==> src/rtl/demux2_sched_pkg.sv <==
// demux2_sched_pkg
//   Shared types and constants for the two-way demux steering controller.
//   state_t    : handshake FSM states (IDLE, REQ, RTZ).
//   SEL0, SEL1 : values of the steering bit that select output 0 and output 1.
package demux2_sched_pkg;

  typedef enum logic [1:0] {
    IDLE = 2'd0,
    REQ  = 2'd1,
    RTZ  = 2'd2
  } state_t;

  localparam logic SEL0 = 1'b0;
  localparam logic SEL1 = 1'b1;

endpackage

==> src/rtl/sync2.sv <==
// sync2
//   Generic two-flop synchronizer for a single-bit level signal.
//   The output follows the input two clock edges later.
//   Ports:
//     clk : clock
//     rst : synchronous active-high reset, clears both stages
//     d   : asynchronous input level
//     q   : synchronized output level
module sync2 (
  input  logic clk,
  input  logic rst,
  input  logic d,
  output logic q
);

  logic meta;

  // Two back-to-back stages give the first flop a full cycle to resolve.
  always_ff @(posedge clk) begin
    if (rst) begin
      meta <= 1'b0;
      q    <= 1'b0;
    end else begin
      meta <= d;
      q    <= meta;
    end
  end

endmodule

==> src/rtl/demux2_sched.sv <==
// demux2_sched
//   Clocked steering controller for a two-way self-timed demux. It issues a
//   4-phase control token (rctl_o/dctl_o), waits for the acknowledge (actl_i),
//   and chooses output 0 or 1 for each token by weighted round-robin, gated by
//   per-output credit counters that downstream consumers replenish.
//
//   Optional build macro DEMUX2_SCHED_SYNC_ACK_EN: when defined, actl_i passes
//   through a two-flop synchronizer (sync2); otherwise actl_i is used directly
//   and must come from clk-synchronous logic.
//
//   Ports:
//     clk     : clock
//     rst     : synchronous active-high reset
//     en_i    : permits new tokens, sampled only in IDLE
//     rctl_o  : registered control request to the demux
//     dctl_o  : registered steering bit (0 = output 0, 1 = output 1)
//     actl_i  : control acknowledge from the demux
//     cred0_i : one-cycle credit return pulse for output 0
//     cred1_i : one-cycle credit return pulse for output 1
//     cnt0_o  : registered credit count, output 0
//     cnt1_o  : registered credit count, output 1
//     busy_o  : high whenever the FSM is not in IDLE
//     err_o   : sticky credit-overflow flag, cleared only by rst
module demux2_sched
  import demux2_sched_pkg::*;
#(
  parameter int CW    = 4,
  parameter int CRED0 = 4,
  parameter int CRED1 = 4,
  parameter int W0    = 1,
  parameter int W1    = 1
) (
  input  logic          clk,
  input  logic          rst,
  input  logic          en_i,
  output logic          rctl_o,
  output logic          dctl_o,
  input  logic          actl_i,
  input  logic          cred0_i,
  input  logic          cred1_i,
  output logic [CW-1:0] cnt0_o,
  output logic [CW-1:0] cnt1_o,
  output logic          busy_o,
  output logic          err_o
);

  // Burst counter must hold the larger of the two weights.
  localparam int WMAX = (W0 > W1) ? W0 : W1;
  localparam int BW   = $clog2(WMAX + 1);

  localparam logic [CW-1:0] CMAX    = {CW{1'b1}};
  localparam logic [CW-1:0] CONE    = CW'(1);
  localparam logic [CW-1:0] CRED0_L = CW'(CRED0);
  localparam logic [CW-1:0] CRED1_L = CW'(CRED1);
  localparam logic [BW-1:0] BONE    = BW'(1);
  localparam logic [BW-1:0] W0_L    = BW'(W0);
  localparam logic [BW-1:0] W1_L    = BW'(W1);

  state_t          state;
  state_t          state_next;
  logic            ack_s;
  logic [CW-1:0]   cnt0;
  logic [CW-1:0]   cnt1;
  logic            pref;
  logic [BW-1:0]   burst;
  logic            err;

  logic            issue;
  logic            side;
  logic            pref_next;
  logic [BW-1:0]   burst_next;
  logic            launch;
  logic            rctl_next;
  logic            dctl_next;
  logic            dec0;
  logic            dec1;

`ifdef DEMUX2_SCHED_SYNC_ACK_EN
  sync2 u_ack_sync (
    .clk (clk),
    .rst (rst),
    .d   (actl_i),
    .q   (ack_s)
  );
`else
  assign ack_s = actl_i;
`endif

  // Weighted round-robin choice. The preferred side keeps the token until
  // its burst reaches its weight; then the other side is offered. If the
  // other side has no credit, the preferred side starts a fresh burst.
  always_comb begin
    logic          pref_has;
    logic          other_has;
    logic [BW-1:0] pref_w;
    pref_has   = pref ? (cnt1 != '0) : (cnt0 != '0);
    other_has  = pref ? (cnt0 != '0) : (cnt1 != '0);
    pref_w     = pref ? W1_L : W0_L;
    issue      = 1'b0;
    side       = pref;
    pref_next  = pref;
    burst_next = burst;
    if (pref_has && (burst < pref_w)) begin
      issue      = 1'b1;
      side       = pref;
      burst_next = burst + BONE;
    end else if (other_has) begin
      issue      = 1'b1;
      side       = ~pref;
      pref_next  = ~pref;
      burst_next = BONE;
    end else if (pref_has) begin
      issue      = 1'b1;
      side       = pref;
      burst_next = BONE;
    end
  end

  assign launch = (state == IDLE) && en_i && issue;
  assign dec0   = launch && (side == SEL0);
  assign dec1   = launch && (side == SEL1);

  // State register, together with the registered handshake outputs and the
  // round-robin bookkeeping that only advances when a token is launched.
  always_ff @(posedge clk) begin
    if (rst) begin
      state  <= IDLE;
      rctl_o <= 1'b0;
      dctl_o <= SEL0;
      pref   <= SEL0;
      burst  <= '0;
    end else begin
      state  <= state_next;
      rctl_o <= rctl_next;
      dctl_o <= dctl_next;
      if (launch) begin
        pref  <= pref_next;
        burst <= burst_next;
      end
    end
  end

  // Next-state logic for the 4-phase handshake.
  always_comb begin
    state_next = state;
    case (state)
      IDLE:    if (launch) state_next = REQ;
      REQ:     if (ack_s)  state_next = RTZ;
      RTZ:     if (!ack_s) state_next = IDLE;
      default: state_next = IDLE;
    endcase
  end

  // Output logic: dctl only moves at launch, when rctl and ack are both low,
  // so the steering bit is stable for the whole handshake.
  always_comb begin
    rctl_next = rctl_o;
    dctl_next = dctl_o;
    case (state)
      IDLE: begin
        if (launch) begin
          rctl_next = 1'b1;
          dctl_next = side;
        end
      end
      REQ: begin
        if (ack_s) rctl_next = 1'b0;
      end
      default: begin
        rctl_next = rctl_o;
      end
    endcase
  end

  // Credit counters. A return and an issue on the same edge cancel out.
  // A return into a full counter saturates and raises the sticky error.
  always_ff @(posedge clk) begin
    if (rst) begin
      cnt0 <= CRED0_L;
      cnt1 <= CRED1_L;
      err  <= 1'b0;
    end else begin
      if (cred0_i && !dec0) begin
        if (cnt0 == CMAX) err <= 1'b1;
        else              cnt0 <= cnt0 + CONE;
      end else if (dec0 && !cred0_i) begin
        cnt0 <= cnt0 - CONE;
      end
      if (cred1_i && !dec1) begin
        if (cnt1 == CMAX) err <= 1'b1;
        else              cnt1 <= cnt1 + CONE;
      end else if (dec1 && !cred1_i) begin
        cnt1 <= cnt1 - CONE;
      end
    end
  end

  assign cnt0_o = cnt0;
  assign cnt1_o = cnt1;
  assign busy_o = (state != IDLE);
  assign err_o  = err;

endmodule

==> config.mk <==
export PLATFORM = ihp-sg13g2
export DESIGN_NAME = demux2_sched
export DESIGN_NICKNAME = d
export VERILOG_FILES = /design/src/rtl/demux2_sched_pkg.sv /design/src/rtl/sync2.sv /design/src/rtl/demux2_sched.sv
export SDC_FILE = /design/constraint.sdc
export NUM_CORES = 1
export LEC_CHECK = 0
export BUFFER_PORTS_ARGS = -buffer_cell sg13g2_buf_2
export CORE_AREA = 20 20 83 86
export CTS_BUF_LIST = sg13g2_buf_4 sg13g2_buf_8
export CTS_CLUSTER_DIAMETER = 80
export DETAILED_ROUTE_END_ITERATION = 7
export DIE_AREA = 0 0 103 106
export GPL_ROUTABILITY_DRIVEN = 0
export PLACE_DENSITY = 0.67
export SYNTH_ARGS = -nofsm -noshare
export SYNTH_HDL_FRONTEND = slang
export SYNTH_SLANG_ARGS = --single-unit
==> constraint.sdc <==
create_clock -name clk -period 1.2 [get_ports clk]
set_clock_uncertainty 0.15 [all_clocks]
set_input_delay 0.12 -clock clk [delete_from_list [all_inputs] [get_ports clk]]
set_output_delay 0.12 -clock clk [all_outputs]
set_load 0.02 [all_outputs]
==> ihp-sg13g2_excerpts/config.mk <==
# Some lines of ihp-sg13g2/config.mk
# A value set with ?= is a default, which the design's own settings replace.
export DONT_USE_CELLS += \
sg13g2_lgcp_1 \
sg13g2_sighold \
sg13g2_slgcp_1 \
sg13g2_dfrbp_2
export IO_PLACER_V ?= Metal2
export IO_PLACER_H ?= Metal3
export CORE_MARGIN ?= 17.5
export PLACE_DENSITY ?= 0.65
export MIN_ROUTING_LAYER    ?= Metal2
export MAX_ROUTING_LAYER    ?= Metal5
==> ihp-sg13g2_excerpts/tech.lef <==
# Some lines of ihp-sg13g2/lef/sg13g2_tech.lef
LAYER Metal1
  TYPE ROUTING ;
  DIRECTION HORIZONTAL ;
  PITCH 0.42 ;
  WIDTH 0.16 ;
END Metal1
LAYER Metal2
  TYPE ROUTING ;
  DIRECTION VERTICAL ;
  PITCH 0.48 ;
  WIDTH 0.20 ;
END Metal2
LAYER Metal3
  TYPE ROUTING ;
  DIRECTION HORIZONTAL ;
  PITCH 0.42 ;
  WIDTH 0.20 ;
END Metal3
LAYER Metal4
  TYPE ROUTING ;
  DIRECTION VERTICAL ;
  PITCH 0.48 ;
  WIDTH 0.20 ;
END Metal4
LAYER Metal5
  TYPE ROUTING ;
  DIRECTION HORIZONTAL ;
  PITCH 0.42 ;
  WIDTH 0.20 ;
END Metal5
# Some lines of ihp-sg13g2/lef/sg13g2_stdcell.lef
SITE CoreSite
  CLASS CORE ;
  SIZE 0.48 BY 3.78 ;
END CoreSite
==> ihp-sg13g2_excerpts/setRC.tcl <==
# Some lines of ihp-sg13g2/setRC.tcl
# kohm/um and pF/um, for estimates until the routed wires are extracted.
set_layer_rc -layer Metal2 -resistance 2.53519E-03 -capacitance 1.69121E-04
set_layer_rc -layer Metal3 -resistance 1.54329E-03 -capacitance 1.82832E-04
set_layer_rc -layer Metal4 -resistance 6.31424E-04 -capacitance 1.66454E-04
set_layer_rc -layer Metal5 -resistance 6.84051E-04 -capacitance 8.57431E-05
set_wire_rc -signal -resistance 2.07259E-03 -capacitance 1.73072E-04
set_wire_rc -clock -resistance 2.48603E-03 -capacitance 1.44812E-04
==> ihp-sg13g2_excerpts/cells.lib <==
/* Excerpt of the cell library that the flow read, with its values unchanged. Cells: for some kinds
   of gate, the type with the most total area after synthesis of the first run. It also covers part
   of the worst setup path after layout of the first run. Delay tables are given for some arcs of
   that path. Of an arc's conditions, only those that set its delay on the path are kept. Everything
   else is left out. */
/* ihp-sg13g2/lib/sg13g2_stdcell_typ_1p20V_25C.lib */
library (sg13g2_stdcell_typ_1p20V_25C) {
  delay_model : table_lookup;
  capacitive_load_unit (1,pf);
  leakage_power_unit : "1pW";
  time_unit : "1ns";
  voltage_unit : "1V";
  nom_temperature : 25;
  nom_voltage : 1.2;
  operating_conditions (sg13g2_stdcell_typ_1p20V_25C) {
    process : 1;
    temperature : 25;
    voltage : 1.2;
  }
  lu_table_template (TIMING_DELAY_7x7ds1) {
    variable_1 : input_net_transition;
    variable_2 : total_output_net_capacitance;
  }
  cell (sg13g2_a21oi_1) {
    area : 9.072;
    cell_leakage_power : 114.477;
    pin (Y) {
      direction : "output";
      function : "!((A1*A2)+B1)";
    }
    pin (A1) {
      direction : "input";
      capacitance : 0.00301392;
      rise_capacitance : 0.00298592;
      fall_capacitance : 0.00304192;
    }
    pin (A2) {
      direction : "input";
      capacitance : 0.00304949;
      rise_capacitance : 0.00309582;
      fall_capacitance : 0.00300316;
    }
    pin (B1) {
      direction : "input";
      capacitance : 0.00287829;
      rise_capacitance : 0.0029488;
      fall_capacitance : 0.00280779;
    }
  }
  cell (sg13g2_dfrbpq_1) {
    area : 48.9888;
    cell_leakage_power : 510.516;
    pin (Q) {
      direction : "output";
      function : "IQ";
    }
    pin (CLK) {
      direction : "input";
      capacitance : 0.00276968;
      rise_capacitance : 0.00296935;
      fall_capacitance : 0.00253673;
    }
    pin (D) {
      direction : "input";
      capacitance : 0.00141962;
      rise_capacitance : 0.00140953;
      fall_capacitance : 0.00142972;
    }
    pin (RESET_B) {
      direction : "input";
      capacitance : 0.00508666;
      rise_capacitance : 0.00509659;
      fall_capacitance : 0.00507838;
    }
    ff (IQ,IQN) {
      clear : "RESET_B'";
      clocked_on : "CLK";
      next_state : "D";
    }
  }
  cell (sg13g2_mux2_1) {
    area : 18.144;
    pin (X) {
      direction : "output";
      function : "(!S*A0)+(S*A1)";
      timing () {
        related_pin : "S";
        timing_sense : negative_unate;
        timing_type : combinational;
        when : "(A0 * !A1)";
        cell_fall (TIMING_DELAY_7x7ds1) {
          index_1 ("0.0186, 0.0966, 0.174, 0.3294, 0.6408, 1.263, 2.5074");
          index_2 ("0.001, 0.0234, 0.039, 0.0648, 0.108, 0.18, 0.3");
          values ( \
            "0.138607, 0.204684, 0.240811, 0.299048, 0.395457, 0.555442, 0.821987", \
            "0.171992, 0.237997, 0.274246, 0.332492, 0.428918, 0.58914, 0.855724", \
            "0.193266, 0.259153, 0.295551, 0.353757, 0.450214, 0.610351, 0.876965", \
            "0.223782, 0.289763, 0.326061, 0.384371, 0.480781, 0.640974, 0.90745", \
            "0.268417, 0.334422, 0.370815, 0.429111, 0.525507, 0.685743, 0.952196", \
            "0.330238, 0.396961, 0.433315, 0.491585, 0.588106, 0.748273, 1.01484", \
            "0.412935, 0.481315, 0.517845, 0.576458, 0.672935, 0.833431, 1.0999" \
          );
        }
      }
    }
    pin (A0) {
      direction : "input";
      capacitance : 0.00278055;
      rise_capacitance : 0.00282301;
      fall_capacitance : 0.00273808;
    }
    pin (A1) {
      direction : "input";
      capacitance : 0.00288461;
      rise_capacitance : 0.0029269;
      fall_capacitance : 0.00284232;
    }
    pin (S) {
      direction : "input";
      capacitance : 0.00505031;
      rise_capacitance : 0.00509659;
      fall_capacitance : 0.00500403;
    }
  }
  cell (sg13g2_nand3_1) {
    area : 9.072;
    pin (Y) {
      direction : "output";
      function : "!(A*B*C)";
      timing () {
        related_pin : "B";
        timing_sense : negative_unate;
        timing_type : combinational;
        cell_fall (TIMING_DELAY_7x7ds1) {
          index_1 ("0.0186, 0.0966, 0.174, 0.3294, 0.6408, 1.263, 2.5074");
          index_2 ("0.001, 0.0234, 0.039, 0.0648, 0.108, 0.18, 0.3");
          values ( \
            "0.0533148, 0.188643, 0.281644, 0.435409, 0.692412, 1.12095, 1.83511", \
            "0.0793009, 0.223065, 0.316535, 0.470481, 0.727995, 1.15692, 1.87092", \
            "0.0964369, 0.254611, 0.349713, 0.504202, 0.761771, 1.19054, 1.9057", \
            "0.119542, 0.308527, 0.411013, 0.569884, 0.82877, 1.25777, 1.97299", \
            "0.151558, 0.395689, 0.514605, 0.689952, 0.960926, 1.39386, 2.10871", \
            "0.19783, 0.52577, 0.675432, 0.886294, 1.19177, 1.65365, 2.38264", \
            "0.268195, 0.709684, 0.911292, 1.18024, 1.55747, 2.09096, 2.88425" \
          );
        }
      }
    }
    pin (A) {
      direction : "input";
      capacitance : 0.00287977;
      rise_capacitance : 0.00291574;
      fall_capacitance : 0.0028438;
    }
    pin (B) {
      direction : "input";
      capacitance : 0.00300949;
      rise_capacitance : 0.00311491;
      fall_capacitance : 0.00290407;
    }
    pin (C) {
      direction : "input";
      capacitance : 0.00297917;
      rise_capacitance : 0.00310025;
      fall_capacitance : 0.00285809;
    }
  }
  cell (sg13g2_nor4_2) {
    area : 21.7728;
    cell_leakage_power : 199.535;
    pin (Y) {
      direction : "output";
      function : "!(A+B+C+D)";
    }
    pin (A) {
      direction : "input";
      capacitance : 0.00575888;
      rise_capacitance : 0.00569235;
      fall_capacitance : 0.0058254;
    }
    pin (B) {
      direction : "input";
      capacitance : 0.00571716;
      rise_capacitance : 0.00569981;
      fall_capacitance : 0.0057345;
    }
    pin (C) {
      direction : "input";
      capacitance : 0.00567206;
      rise_capacitance : 0.00570015;
      fall_capacitance : 0.00564397;
    }
    pin (D) {
      direction : "input";
      capacitance : 0.00553397;
      rise_capacitance : 0.00571868;
      fall_capacitance : 0.00534926;
    }
  }
}
==> Yosys cells after proc, flatten, opt, wreduce, memory -nomap -nowiden <==
Index checks and enable logic that the tools add are counted.
{ "classes": {"addsub": 5, "magnitude_cmp": 1, "n_eq_ne": 9, "muxes": 27, "bitwise": 2, "reduce_logical": 27} }
{ "ops": {"columns": ["operator", "count"], "rows": [
  ["$mux 4", 6],
  ["$mux 1", 16],
  ["$ne 2x2->1 const B", 5],
  ["$logic_and 1x1->1", 9],
  ["$add 4x1->4 const B", 2],
  ["$eq 4x4->1 const B", 2],
  ["$reduce_and 2->1", 4],
  ["$reduce_bool 2->1", 4],
  ["$reduce_bool 4->1", 2],
  ["$sub 4x1->4 const B", 2],
  ["$mux 2", 3],
  ["$pmux 2 s3", 1],
  ["$reduce_and 3->1", 2],
  ["$logic_not 1->1", 4],
  ["$reduce_bool 3->1", 1],
  ["$eq 2x1->1 const B", 1],
  ["$eq 2x2->1 const B", 1],
  ["$logic_not 2->1", 1],
  ["$not 1->1", 2],
  ["$pmux 1 s2", 1],
  ["$add 1x1->1 const B", 1],
  ["$lt 1x1->1 const B", 1]
]} }
{ "totals": {"register_bits": 15, "inputBits": 6} }

==> Longest topological paths before layout <==
Gate-level depths: netlist of the first run.
{ "logic_depth": {"ltp_word": 12, "depth_mapped": 6, "ltp_nobuf": 6} }

==> Worst setup path before layout of the first run <==
Ideal clock, no wire load.
{ "synth_timing": {"path_type": "reg-to-reg", "startpoint": "reg cnt1[1] (netlist: cnt1_o[1])", "endpoint": "reg cnt1[2] (netlist: cnt1_o[2])", "arrival_time_ns": 0.938, "required_ns": 0.932, "setup_slack_ns": -0.005, "path_stages_with_launch": 6, "period_less_slack_ns": 1.205, "cell_sequence": "dfrbpq_1 > or4_1 > nand3_1 > nor2_2 > mux2_1 > mux2_1"} }
{ "synth_between": {"elab_chain_cells": 11, "word_cells_on_any_way": 23, "cone_classes": "2 x add/sub; 2 x eq/ne; 10 x mux; 9 x reduce/logical"} }
{ "synth_lines": {"columns": ["item", "line", "rtl"], "rows": [
  ["from (decl)", "demux2_sched.sv:63", "logic [CW-1:0] cnt1;"],
  ["from (signal assigned)", "demux2_sched.sv:191", "else cnt1 <= cnt1 + CONE;"],
  ["from (signal assigned)", "demux2_sched.sv:193", "cnt1 <= cnt1 - CONE;"],
  ["$reduce_bool 4->1", "demux2_sched.sv:96, demux2_sched.sv:97", null],
  ["$mux 1", "demux2_sched.sv:96", "pref_has = pref ? (cnt1 != '0) : (cnt0 != '0);"],
  ["$mux 1", "demux2_sched.sv:112", "end else if (pref_has) begin"],
  ["$mux 1", "demux2_sched.sv:107", "end else if (other_has) begin"],
  ["$mux 1", "demux2_sched.sv:103", "if (pref_has && (burst < pref_w)) begin"],
  ["$logic_and 1x1->1", "demux2_sched.sv:119", "assign launch = (state == IDLE) && en_i && issue;"],
  ["$logic_and 1x1->1", "demux2_sched.sv:121", "assign dec1 = launch && (side == SEL1);"],
  ["$logic_not 1->1", "demux2_sched.sv:189", "if (cred1_i && !dec1) begin"],
  ["$logic_and 1x1->1", "demux2_sched.sv:189", null],
  ["$ne 2x2->1 (no source line) / $reduce_bool 2->1 (equally long branches)", null, null],
  ["$reduce_and 2->1 (no source line)", null, null]
]} }
Parallel ways exist; a longest one is shown, timed or not. The select of a mux whose other input is x is not followed.
A chain may end at the register's enable or synchronous reset.

==> Final worst setup path of the first run <==
{ "layout_timing": {"startpoint": "reg state[0]", "endpoint": "reg cnt1[2] (netlist: cnt1_o[2])"} }
{ "layout_between": {"elab_chain_cells": 8, "word_cells_on_any_way": 11, "cone_classes": "1 x eq/ne; 1 x mux; 9 x reduce/logical"} }
{ "layout_lines": {"columns": ["item", "line", "rtl"], "rows": [
  ["from (decl)", "demux2_sched.sv:59", "state_t state;"],
  ["from (signal assigned)", "demux2_sched.sv:133", "state <= state_next;"],
  ["$logic_not 2->1 *", "demux2_sched.sv:119", null],
  ["$logic_and 1x1->1 * (2 in a row)", "demux2_sched.sv:119", null],
  ["$logic_and 1x1->1 *", "demux2_sched.sv:121", null],
  ["$logic_not 1->1", "demux2_sched.sv:189", null],
  ["$logic_and 1x1->1", "demux2_sched.sv:189", null],
  ["$ne 2x2->1 (no source line) / $reduce_bool 2->1 (equally long branches)", null, null],
  ["$reduce_and 2->1 (no source line)", null, null]
]} }
Mark *: on every way between the ends. The rest lies on a longest branch, timed or not.

==> The excerpt's cells in the synthesized netlist of the first run <==
{ "synth_cell_usage": {"columns": ["lib_cell", "count", "area_um2"], "rows": [
  ["dfrbpq_1", 14, 685.8],
  ["nor4_2", 4, 87.1],
  ["a21oi_1", 9, 81.6],
  ["mux2_1", 4, 72.6],
  ["nand3_1", 6, 54.4],
  ["other types (26)", 72, 693.0],
  ["all cells", 109, 1674.6]
]} }

==> Worst setup path after layout of the first run, arc by arc <==
Extracted parasitics: loads include the wires, and delays are computed at the effective capacitance, not at the whole load.
{ "layout_launch": {"path_type": "reg-to-reg", "launch_clk_at_ns": 0.1745} }
{ "layout_path_arcs": {"columns": ["lib_cell", "arc", "edges", "wire_delay_in_ns", "input_transition_ns", "fanout", "load_pF", "cell_delay_ns"], "rows": [
  ["dfrbpq_2", "CLK->Q", "rise->fall", 0.0000, 0.0475, 3, 0.0154, 0.2002],
  ["nor2_2", "A->Y", "fall->rise", 0.0001, 0.0365, 3, 0.0156, 0.0895],
  ["buf_1", "A->X", "rise->rise", 0.0001, 0.0818, 2, 0.0098, 0.1027],
  ["nand3_1", "B->Y", "rise->fall", 0.0001, 0.0499, 2, 0.0136, 0.1417],
  ["nor2_2", "A->Y", "fall->rise", 0.0003, 0.1334, 2, 0.0125, 0.1092],
  ["mux2_1", "S->X", "rise->fall", 0.0001, 0.0770, 1, 0.0060, 0.1783],
  ["mux2_1", "S->X", "fall->rise", 0.0000, 0.0430, 1, 0.0029, 0.1318]
]} }
{ "layout_capture": {"arrival_time_ns": 1.1286, "required_ns": 1.1188, "setup_slack_ns": -0.0098} }

==> results of run 1 <==
[cells by family (layout without fill, tap and decap cells)]
kind of cell | count (synthesis) | in the layout
flops | 14 | 14
simple gates | 50 | 50
buf+inv | 13 | 59
compound gates | 24 | 24
other cells | 1 | 14
xor+xnor | 3 | 3
mux | 4 | 4
[worst min-delay path by stage]
stage                     startpoint                      to  slack [ns]  cells past startpoint
after floorplan               actl_i     rctl_o$_SDFFE_PP0P_        0.05                      1
after global placement        actl_i     rctl_o$_SDFFE_PP0P_        0.13                      2
after detailed placement      actl_i     rctl_o$_SDFFE_PP0P_        0.14                      2
after CTS                    cred1_i  cnt1_o[1]$_SDFFE_PP0P_        0.02                      3
after global routing         cred1_i  cnt1_o[1]$_SDFFE_PP0P_        0.04                      3
final                        cred1_i        err_o$_SDFF_PP0_        0.03                      3
[through the flow]
step                utilization  instance area, sq um  power (W)
finish                    0.584                  2200    0.00125
global route              0.584                  2200    0.00131
CTS                       0.559                  2110    0.00123
detailed placement        0.534                  2020    0.00102
global placement          0.534                  2020    0.00102
floorplan                     -                  1770   0.000920
[metal layers]
metal	vias to the layer above	global-route usage	routed length (um)
Metal1	508	-	-
Metal2	421	0.117	1940
Metal3	20	0.0675	1390
Metal4	0	0	84
Metal5	-	0	0
[state kept, by name, summed over array words and instances (netlist names)]
| name | count |
|---|---|
| cnt0_o | 4 |
| cnt1_o | 4 |
| state | 2 |
| burst | 1 |
| dctl_o | 1 |
| err_o | 1 |
| rctl_o | 1 |
[area by class of cell]
cell class | instances | share of cell area
clock buffer | 3 | 0.0198
clock inverter | 1 | 0.00247
inverter | 11 | 0.0280
multi-input combinational | 81 | 0.417
sequential | 14 | 0.319
tie | 14 | 0.0461
timing repair buffer | 44 | 0.168
[layout by cell type (no fill, tap or decap), drive strengths merged, types with 4 or more instances in the layout]
cell type and n:
buf 45, tiehi 14, dfrbpq 14, inv 12, a21oi 10, nor2 10, nand2 8, nand3 6
o21ai 5, nor4 5, a221oi 5, mux2 4, nor3 4
[where the power goes]
group / switching, W / internal [W] / total (W)
clock: 0.000102 / 0.0000950 / 0.000197
sequential: 0.0000275 / 0.000689 / 0.000716
combinational: 0.000193 / 0.000143 / 0.000336
[critical path: cells and delay by family (launching register included)]
| family | cells | cell delay, ns |
|---|---|---|
| muxes | 2 | 0.31 |
| buffers and inverters | 1 | 0.10 |
| and+or+nand+nor | 3 | 0.34 |
| DFF | 1 | 0.20 |
[repair_timing]
item / 4_1_cts / 5_1_grt
setup buffers: 0 / 10
pin swaps: 4 / 24
resized for setup: 2 / 10
hold buffers: 2 / 0
hold endpoints to repair: 3 / 0
cloned: 0 / 0
setup endpoints to repair: 3 / 8
==> qor.csv, run 1 <==
stage;metric;value;unit
outcome;run status;finished, violations left;
outcome;violated checks;negative setup slack;
timing;part of the cycle the worst path needs;1.01;
clock_network;maximum level of the CTS H-tree;1;
setup_path;worst r2r path cells;6;
yosys;combinational family with the most area after synthesis;simple AND/OR/NAND/NOR gates;
timing;RSZ-0062 raised after global routing;yes;
clock_network;number of buffers created by CTS;3;
setup_path;master of the slowest instance on the critical path;sg13g2_dfrbpq_2;
setup_path;Worst R2R Setup Slack;-0.01;ns
floorplan;total number of tap cells;0;
power_and_ir_drop;Lkg Pwr;104;nW
cells_and_area;area growth from synthesis to layout;31.6;%
yosys;area fraction in compound gates after synthesis;0.156;
setup_path;crit path to;cnt1_o[2]$_SDFFE_PP1P_;
global_routing;global-route wire length before repair;5310;um
timing;worst hold-check slack;0.0317;ns
route;final wirelength;3410;um
cells_and_area;area occupied by multi-input gates;920;sq um
setup_path;Critical Path Source Type;flop;
setup_path;Worst setup startpoint;state[0]$_SDFFE_PP0P_;
timing;worst slew slack as a fraction of its limit;0.916;
yosys;synthesized area;1670;sq um
route;Avg Vias per Cell;5.65;
yosys;cell types with the highest counts after synthesis;sg13g2_dfrbpq_1, sg13g2_inv_1, sg13g2_a21oi_1;
timing;number of max-fanout violations in the final report;0;
route;via count;949;
yosys;leading cell type by number of instances after synthesis;sg13g2_dfrbpq_1;
route;residual DRC count;0;
floorplan;Std-Cell Core Area;3770;sq um
cells_and_area;fraction of layout instances using a drive strength above 1;0.268;
placed_design;DP Cell Count;153;
yosys;mux cell area share after synthesis;0.0433;
job;number of maximum-capacitance constraint violations;0;
global_routing;GRT Overall Usage;0.0443;
cells_and_area;Reg area;702;sq um
timing;final critical-path required period;1.21;ns
setup_path;CP Capture Type;flop;
yosys;post-synthesis share of cell area spent on xor and xnor gates;0.0260;
floorplan;io pins;18;
power_and_ir_drop;power density relative to cell area;567;nW/um^2
timing;slew at the pin with the worst max-slew slack;0.210;ns
setup_path;Req. time, crit path;1.12;ns
floorplan;initial standard-cell utilization of the core;0.444;
cells_and_area;count of fill cells added during filler insertion;231;
setup_path;worst path arrival time;1.13;ns
clock_network;Clock Sink Count;14;
timing;setup ws final;-0.00985;ns
setup_path;destination of the worst register-to-register timing path;cnt1_o[2]$_SDFFE_PP1P_;
clock_network;clock insertion delay at the later pin of the skew report;0.18;ns
yosys;share of synthesized cell area in and, or, nand and nor gates;0.307;
yosys;Synth Area per Inst;15.4;sq um
floorplan;Chip Height;106;um
setup_path;cells along the critical path;nor2_2, buf_1, nand3_1, nor2_2, mux2_1, mux2_1;
setup_path;Max FO, Critical Path;3;
yosys;Mapped Cells;109;
route;number of detailed-route iterations in the first pass;4;
route;violation count after the first detailed-routing iteration;79;
placed_design;port buffer count;17;
clock_network;clock tree buffer depth;2;
global_routing;antenna violations before repair;0;
setup_path;reg-to-reg critical path startpoint;state[0]$_SDFFE_PP0P_;
cells_and_area;Layout Nets;175;
yosys;flip-flop and latch count after synthesis;14;
global_routing;pin count of the biggest net entering global routing;9;
floorplan;die area;10900;sq um
timing;setup_tns;-0.00985;ns
yosys;area share of the largest cell type after synthesis;0.410;
global_routing;grt total ovfl;0;
timing;max-slew violation total from the final report;0;
clock_network;root cell of the clock tree;sg13g2_buf_4;
yosys;Unique masters post-synth;31;
worst_hold_path;kind of path behind the tightest hold check;in -> reg;
timing;endpoints failing setup;1;
timing;count of endpoints failing hold in the final timing report;0;
route;post-route antenna net violation count;0;
floorplan;num rows;16;
route;average wire per standard cell;20.3;um
global_routing;number of global-route vias before repair;955;
clock_network;clock edge transition at the registers on the reported setup and hold paths;0.05;ns
power_and_ir_drop;peak supply drop;4.37;mV
setup_path;critical path class;reg -> reg;
yosys;synth top area cells;sg13g2_dfrbpq_1, sg13g2_nor4_2, sg13g2_a21oi_1;
yosys;most used flip-flop cell after synthesis;sg13g2_dfrbpq_1;
placed_design;Post-Place Setup Slack;-0.0188;ns
cells_and_area;final cell count without fillers;168;
cells_and_area;Antenna Cells;0;
timing;maximum achievable frequency;827;MHz
yosys;share of synthesized area occupied by flip-flops and latches;0.410;
clock_network;CTS tree;built;
placed_design;post-detail-place hpwl;2600;um
setup_path;longest individual stage delay on the worst path;0.20;ns
yosys;number of warnings printed during yosys synthesis;1;
floorplan;floorplan die width;103;um
yosys;cell taking the most area after synthesis;sg13g2_dfrbpq_1;
(Power assumes the default switching activity.)
==> inputs of run 2 (changes only) <==
--- a/config.mk
+++ b/config.mk
@@ -5,6 +5,7 @@
 export SDC_FILE = /design/constraint.sdc
 export NUM_CORES = 1
 export LEC_CHECK = 0
+export ABC_AREA = 1
 export BUFFER_PORTS_ARGS = -buffer_cell sg13g2_buf_2
 export CORE_AREA = 20 20 83 86
 export CTS_BUF_LIST = sg13g2_buf_4 sg13g2_buf_8
@@ -12,7 +13,8 @@
 export DETAILED_ROUTE_END_ITERATION = 7
 export DIE_AREA = 0 0 103 106
 export GPL_ROUTABILITY_DRIVEN = 0
-export PLACE_DENSITY = 0.67
+export PLACE_DENSITY = 0.66
 export SYNTH_ARGS = -nofsm -noshare
 export SYNTH_HDL_FRONTEND = slang
 export SYNTH_SLANG_ARGS = --single-unit
+export TNS_END_PERCENT = 1
==> run 2 against run 1 <==
  * Non-clock buffer count rose by 3
  * Final area rose by 0.33%
  * Synthesized cell count rose by 7.3%
  * Highest routed layer unchanged
  * Maximum frequency fell by 16%
  * Count of clock-buffer cells in the layout did not move
  * Utilization rose by 0.19 points
  * Via count fell by 4.7%
  * Sequential share of layout area fell by 0.10 points
  * The flow still finishes with violations (negative setup slack)
  * Critical endpoint is now cnt0_o[3]$_SDFFE_PP0P_
==> qor.csv, run 2 <==
stage;metric;value;unit
outcome;run status;finished, violations left;
outcome;violated checks;negative setup slack;
placed_design;Post-Place Setup Slack;-0.212;ns
placed_design;port buffer count;17;
yosys;share of synthesized area occupied by flip-flops and latches;0.420;
placed_design;post-detail-place hpwl;2540;um
setup_path;worst path arrival time;1.35;ns
floorplan;floorplan die width;103;um
cells_and_area;Reg area;702;sq um
setup_path;CP Capture Type;flop;
floorplan;total number of tap cells;0;
route;Avg Vias per Cell;4.99;
global_routing;number of global-route vias before repair;900;
cells_and_area;most common cell after layout, fill and taps aside;sg13g2_buf_1;
clock_network;Clock Sink Count;14;
setup_path;Req. time, crit path;1.11;ns
yosys;leading cell type by number of instances after synthesis;sg13g2_nand2_1;
yosys;Mapped Cells;117;
floorplan;initial standard-cell utilization of the core;0.433;
yosys;Unique masters post-synth;25;
global_routing;GRT Overall Usage;0.0432;
timing;part of the cycle the worst path needs;1.19;
setup_path;Max FO, Critical Path;4;
yosys;area share of the largest cell type after synthesis;0.420;
cells_and_area;Layout Nets;188;
cells_and_area;area occupied by multi-input gates;867;sq um
floorplan;die area;10900;sq um
placed_design;DP Cell Count;173;
yosys;number of warnings printed during yosys synthesis;1;
cells_and_area;Antenna Cells;0;
yosys;most used flip-flop cell after synthesis;sg13g2_dfrbpq_1;
global_routing;global-route wire length before repair;5290;um
timing;setup ws final;-0.232;ns
yosys;cell taking the most area after synthesis;sg13g2_dfrbpq_1;
global_routing;grt total ovfl;0;
timing;slew at the pin with the worst max-slew slack;0.197;ns
setup_path;Critical Path Source Type;flop;
clock_network;number of buffers created by CTS;3;
yosys;synth top area cells;sg13g2_dfrbpq_1, sg13g2_a21oi_1, sg13g2_nand2_1;
timing;final critical-path required period;1.43;ns
cells_and_area;utilization after layout;0.586;
clock_network;CTS tree;built;
route;via count;904;
cells_and_area;area growth from synthesis to layout;35.3;%
timing;worst slew slack as a fraction of its limit;0.922;
clock_network;clock edge transition at the registers on the reported setup and hold paths;0.05;ns
yosys;cell types with the highest counts after synthesis;sg13g2_nand2_1, sg13g2_a21oi_1, sg13g2_dfrbpq_1;
route;number of detailed-route iterations in the first pass;4;
global_routing;pin count of the biggest net entering global routing;9;
timing;maximum achievable frequency;698;MHz
route;residual DRC count;0;
timing;endpoints failing setup;10;
yosys;Synth Area per Inst;14.0;sq um
power_and_ir_drop;Lkg Pwr;110;nW
floorplan;io pins;18;
timing;count of endpoints failing hold in the final timing report;0;
route;post-route antenna net violation count;0;
timing;RSZ-0062 raised after global routing;yes;
worst_hold_path;kind of path behind the tightest hold check;reg -> reg;
cells_and_area;fraction of layout instances using a drive strength above 1;0.326;
power_and_ir_drop;total power consumption of the routed design;0.00144;W
cells_and_area;count of fill cells added during filler insertion;215;
timing;number of max-fanout violations in the final report;0;
setup_path;critical path class;reg -> reg;
clock_network;clock tree buffer depth;2;
yosys;synthesized area;1630;sq um
clock_network;maximum level of the CTS H-tree;1;
clock_network;clock insertion delay at the later pin of the skew report;0.18;ns
power_and_ir_drop;peak supply drop;8.51;mV
global_routing;antenna violations before repair;0;
power_and_ir_drop;power density relative to cell area;652;nW/um^2
job;number of maximum-capacitance constraint violations;0;
yosys;flip-flop and latch count after synthesis;14;
cells_and_area;final cell count without fillers;181;
floorplan;num rows;16;
clock_network;root cell of the clock tree;sg13g2_buf_4;
route;final wirelength;3180;um
floorplan;Chip Height;106;um
route;violation count after the first detailed-routing iteration;49;
cells_and_area;commonest cells after routing, fill and taps aside;sg13g2_buf_1, sg13g2_buf_2, sg13g2_nand2_1;
floorplan;Std-Cell Core Area;3770;sq um
setup_path;Worst R2R Setup Slack;-0.23;ns
route;average wire per standard cell;17.6;um
timing;max-slew violation total from the final report;0;
-- run 2: cell types whose count changed in the layout (fill, tap and decap cells not counted), sizes merged, moves of 3 or more --
cell,delta
a21oi,+7
a221oi,-4
buf,+3
inv,+3
mux2,-4
nand2,+18
nand3,+3
nor3,-3
nor4,-5
-- run 2: per-stage QoR --
stage	cell area [sq um]	TNS, ns	hold WS [ns]
floorplan	1740	-0.536	0.0227
global placement	2090	-0.820	0.140
detailed placement	2090	-1.29	0.148
CTS	2210	-1.65	0.165
global route	2210	-2.54	0.175
finish	2210	-1.57	0.162
-- run 2: power by group --
group          internal [W]  total, W  switching, W
registers          0.000723  0.000752     0.0000290
clock network     0.0000949  0.000193     0.0000980
logic              0.000206  0.000496      0.000290
total               0.00102   0.00144      0.000417
-- run 2: final cells by class --
type,count,share of cell area
Tie cell,14,0.0459
Clock inverter,1,0.00246
Clock buffer,3,0.0197
Timing Repair Buffer,47,0.177
Sequential cell,14,0.317
Multi-Input combinational cell,88,0.392
Inverter,14,0.0451
-- run 2: repair_timing --
action,CTS,global route
hold endpoints to repair,6,0
setup endpoints to repair,9,10
pin swaps,5,2
resized for setup,6,2
setup buffers,2,0
hold buffers,2,0
-- run 2: worst paths after layout --
check,from,endpoint,cells past startpoint
worst min-delay path,rctl_o$_SDFFE_PP0P_,rctl_o$_SDFFE_PP0P_,2
worst max register to register,cnt0_o[3]$_SDFFE_PP0P_,cnt0_o[3]$_SDFFE_PP0P_,14
worst min register to register,rctl_o$_SDFFE_PP0P_,rctl_o$_SDFFE_PP0P_,2
worst max-delay path,cnt0_o[3]$_SDFFE_PP0P_,cnt0_o[3]$_SDFFE_PP0P_,14
-- run 2: logic make-up (layout without fill, tap and decap cells) --
kind of cell | after synthesis | in the layout | share of synthesized area
and+or+nand+nor | 57 | 57 | 0.316
DFF | 14 | 14 | 0.420
buffers and inverters | 14 | 65 | 0.0610
xor gates and xnor gates | 6 | 6 | 0.0533
other | 1 | 14 | 0.00444
AOI/OAI and AO/OA | 25 | 25 | 0.145
-- run 2: routing by layer --
metal,track usage,wire [um],vias to the layer above,part of all wire
Metal2,0.128,1900,373,0.60
Metal1,-,-,505,-
Metal3,0.0556,1140,26,0.36
Metal4,0,142,0,0.045
Metal5,0,0,-,0
-- run 2: critical path, stage by stage, from the launching register on --
cell and delay (ns):
sg13g2_dfrbpq_2 0.19, sg13g2_nor2_2 0.06, sg13g2_nand3_1 0.16, sg13g2_nand2_2 0.08
sg13g2_nand2_2 0.06, sg13g2_nand3_1 0.09, sg13g2_nand2_2 0.11, sg13g2_inv_4 0.04
sg13g2_nor2_2 0.04, sg13g2_a21oi_2 0.08, sg13g2_nand2_2 0.06, sg13g2_nand3_1 0.04
sg13g2_nand2_1 0.05, sg13g2_nor2_1 0.06, sg13g2_nor2_1 0.03
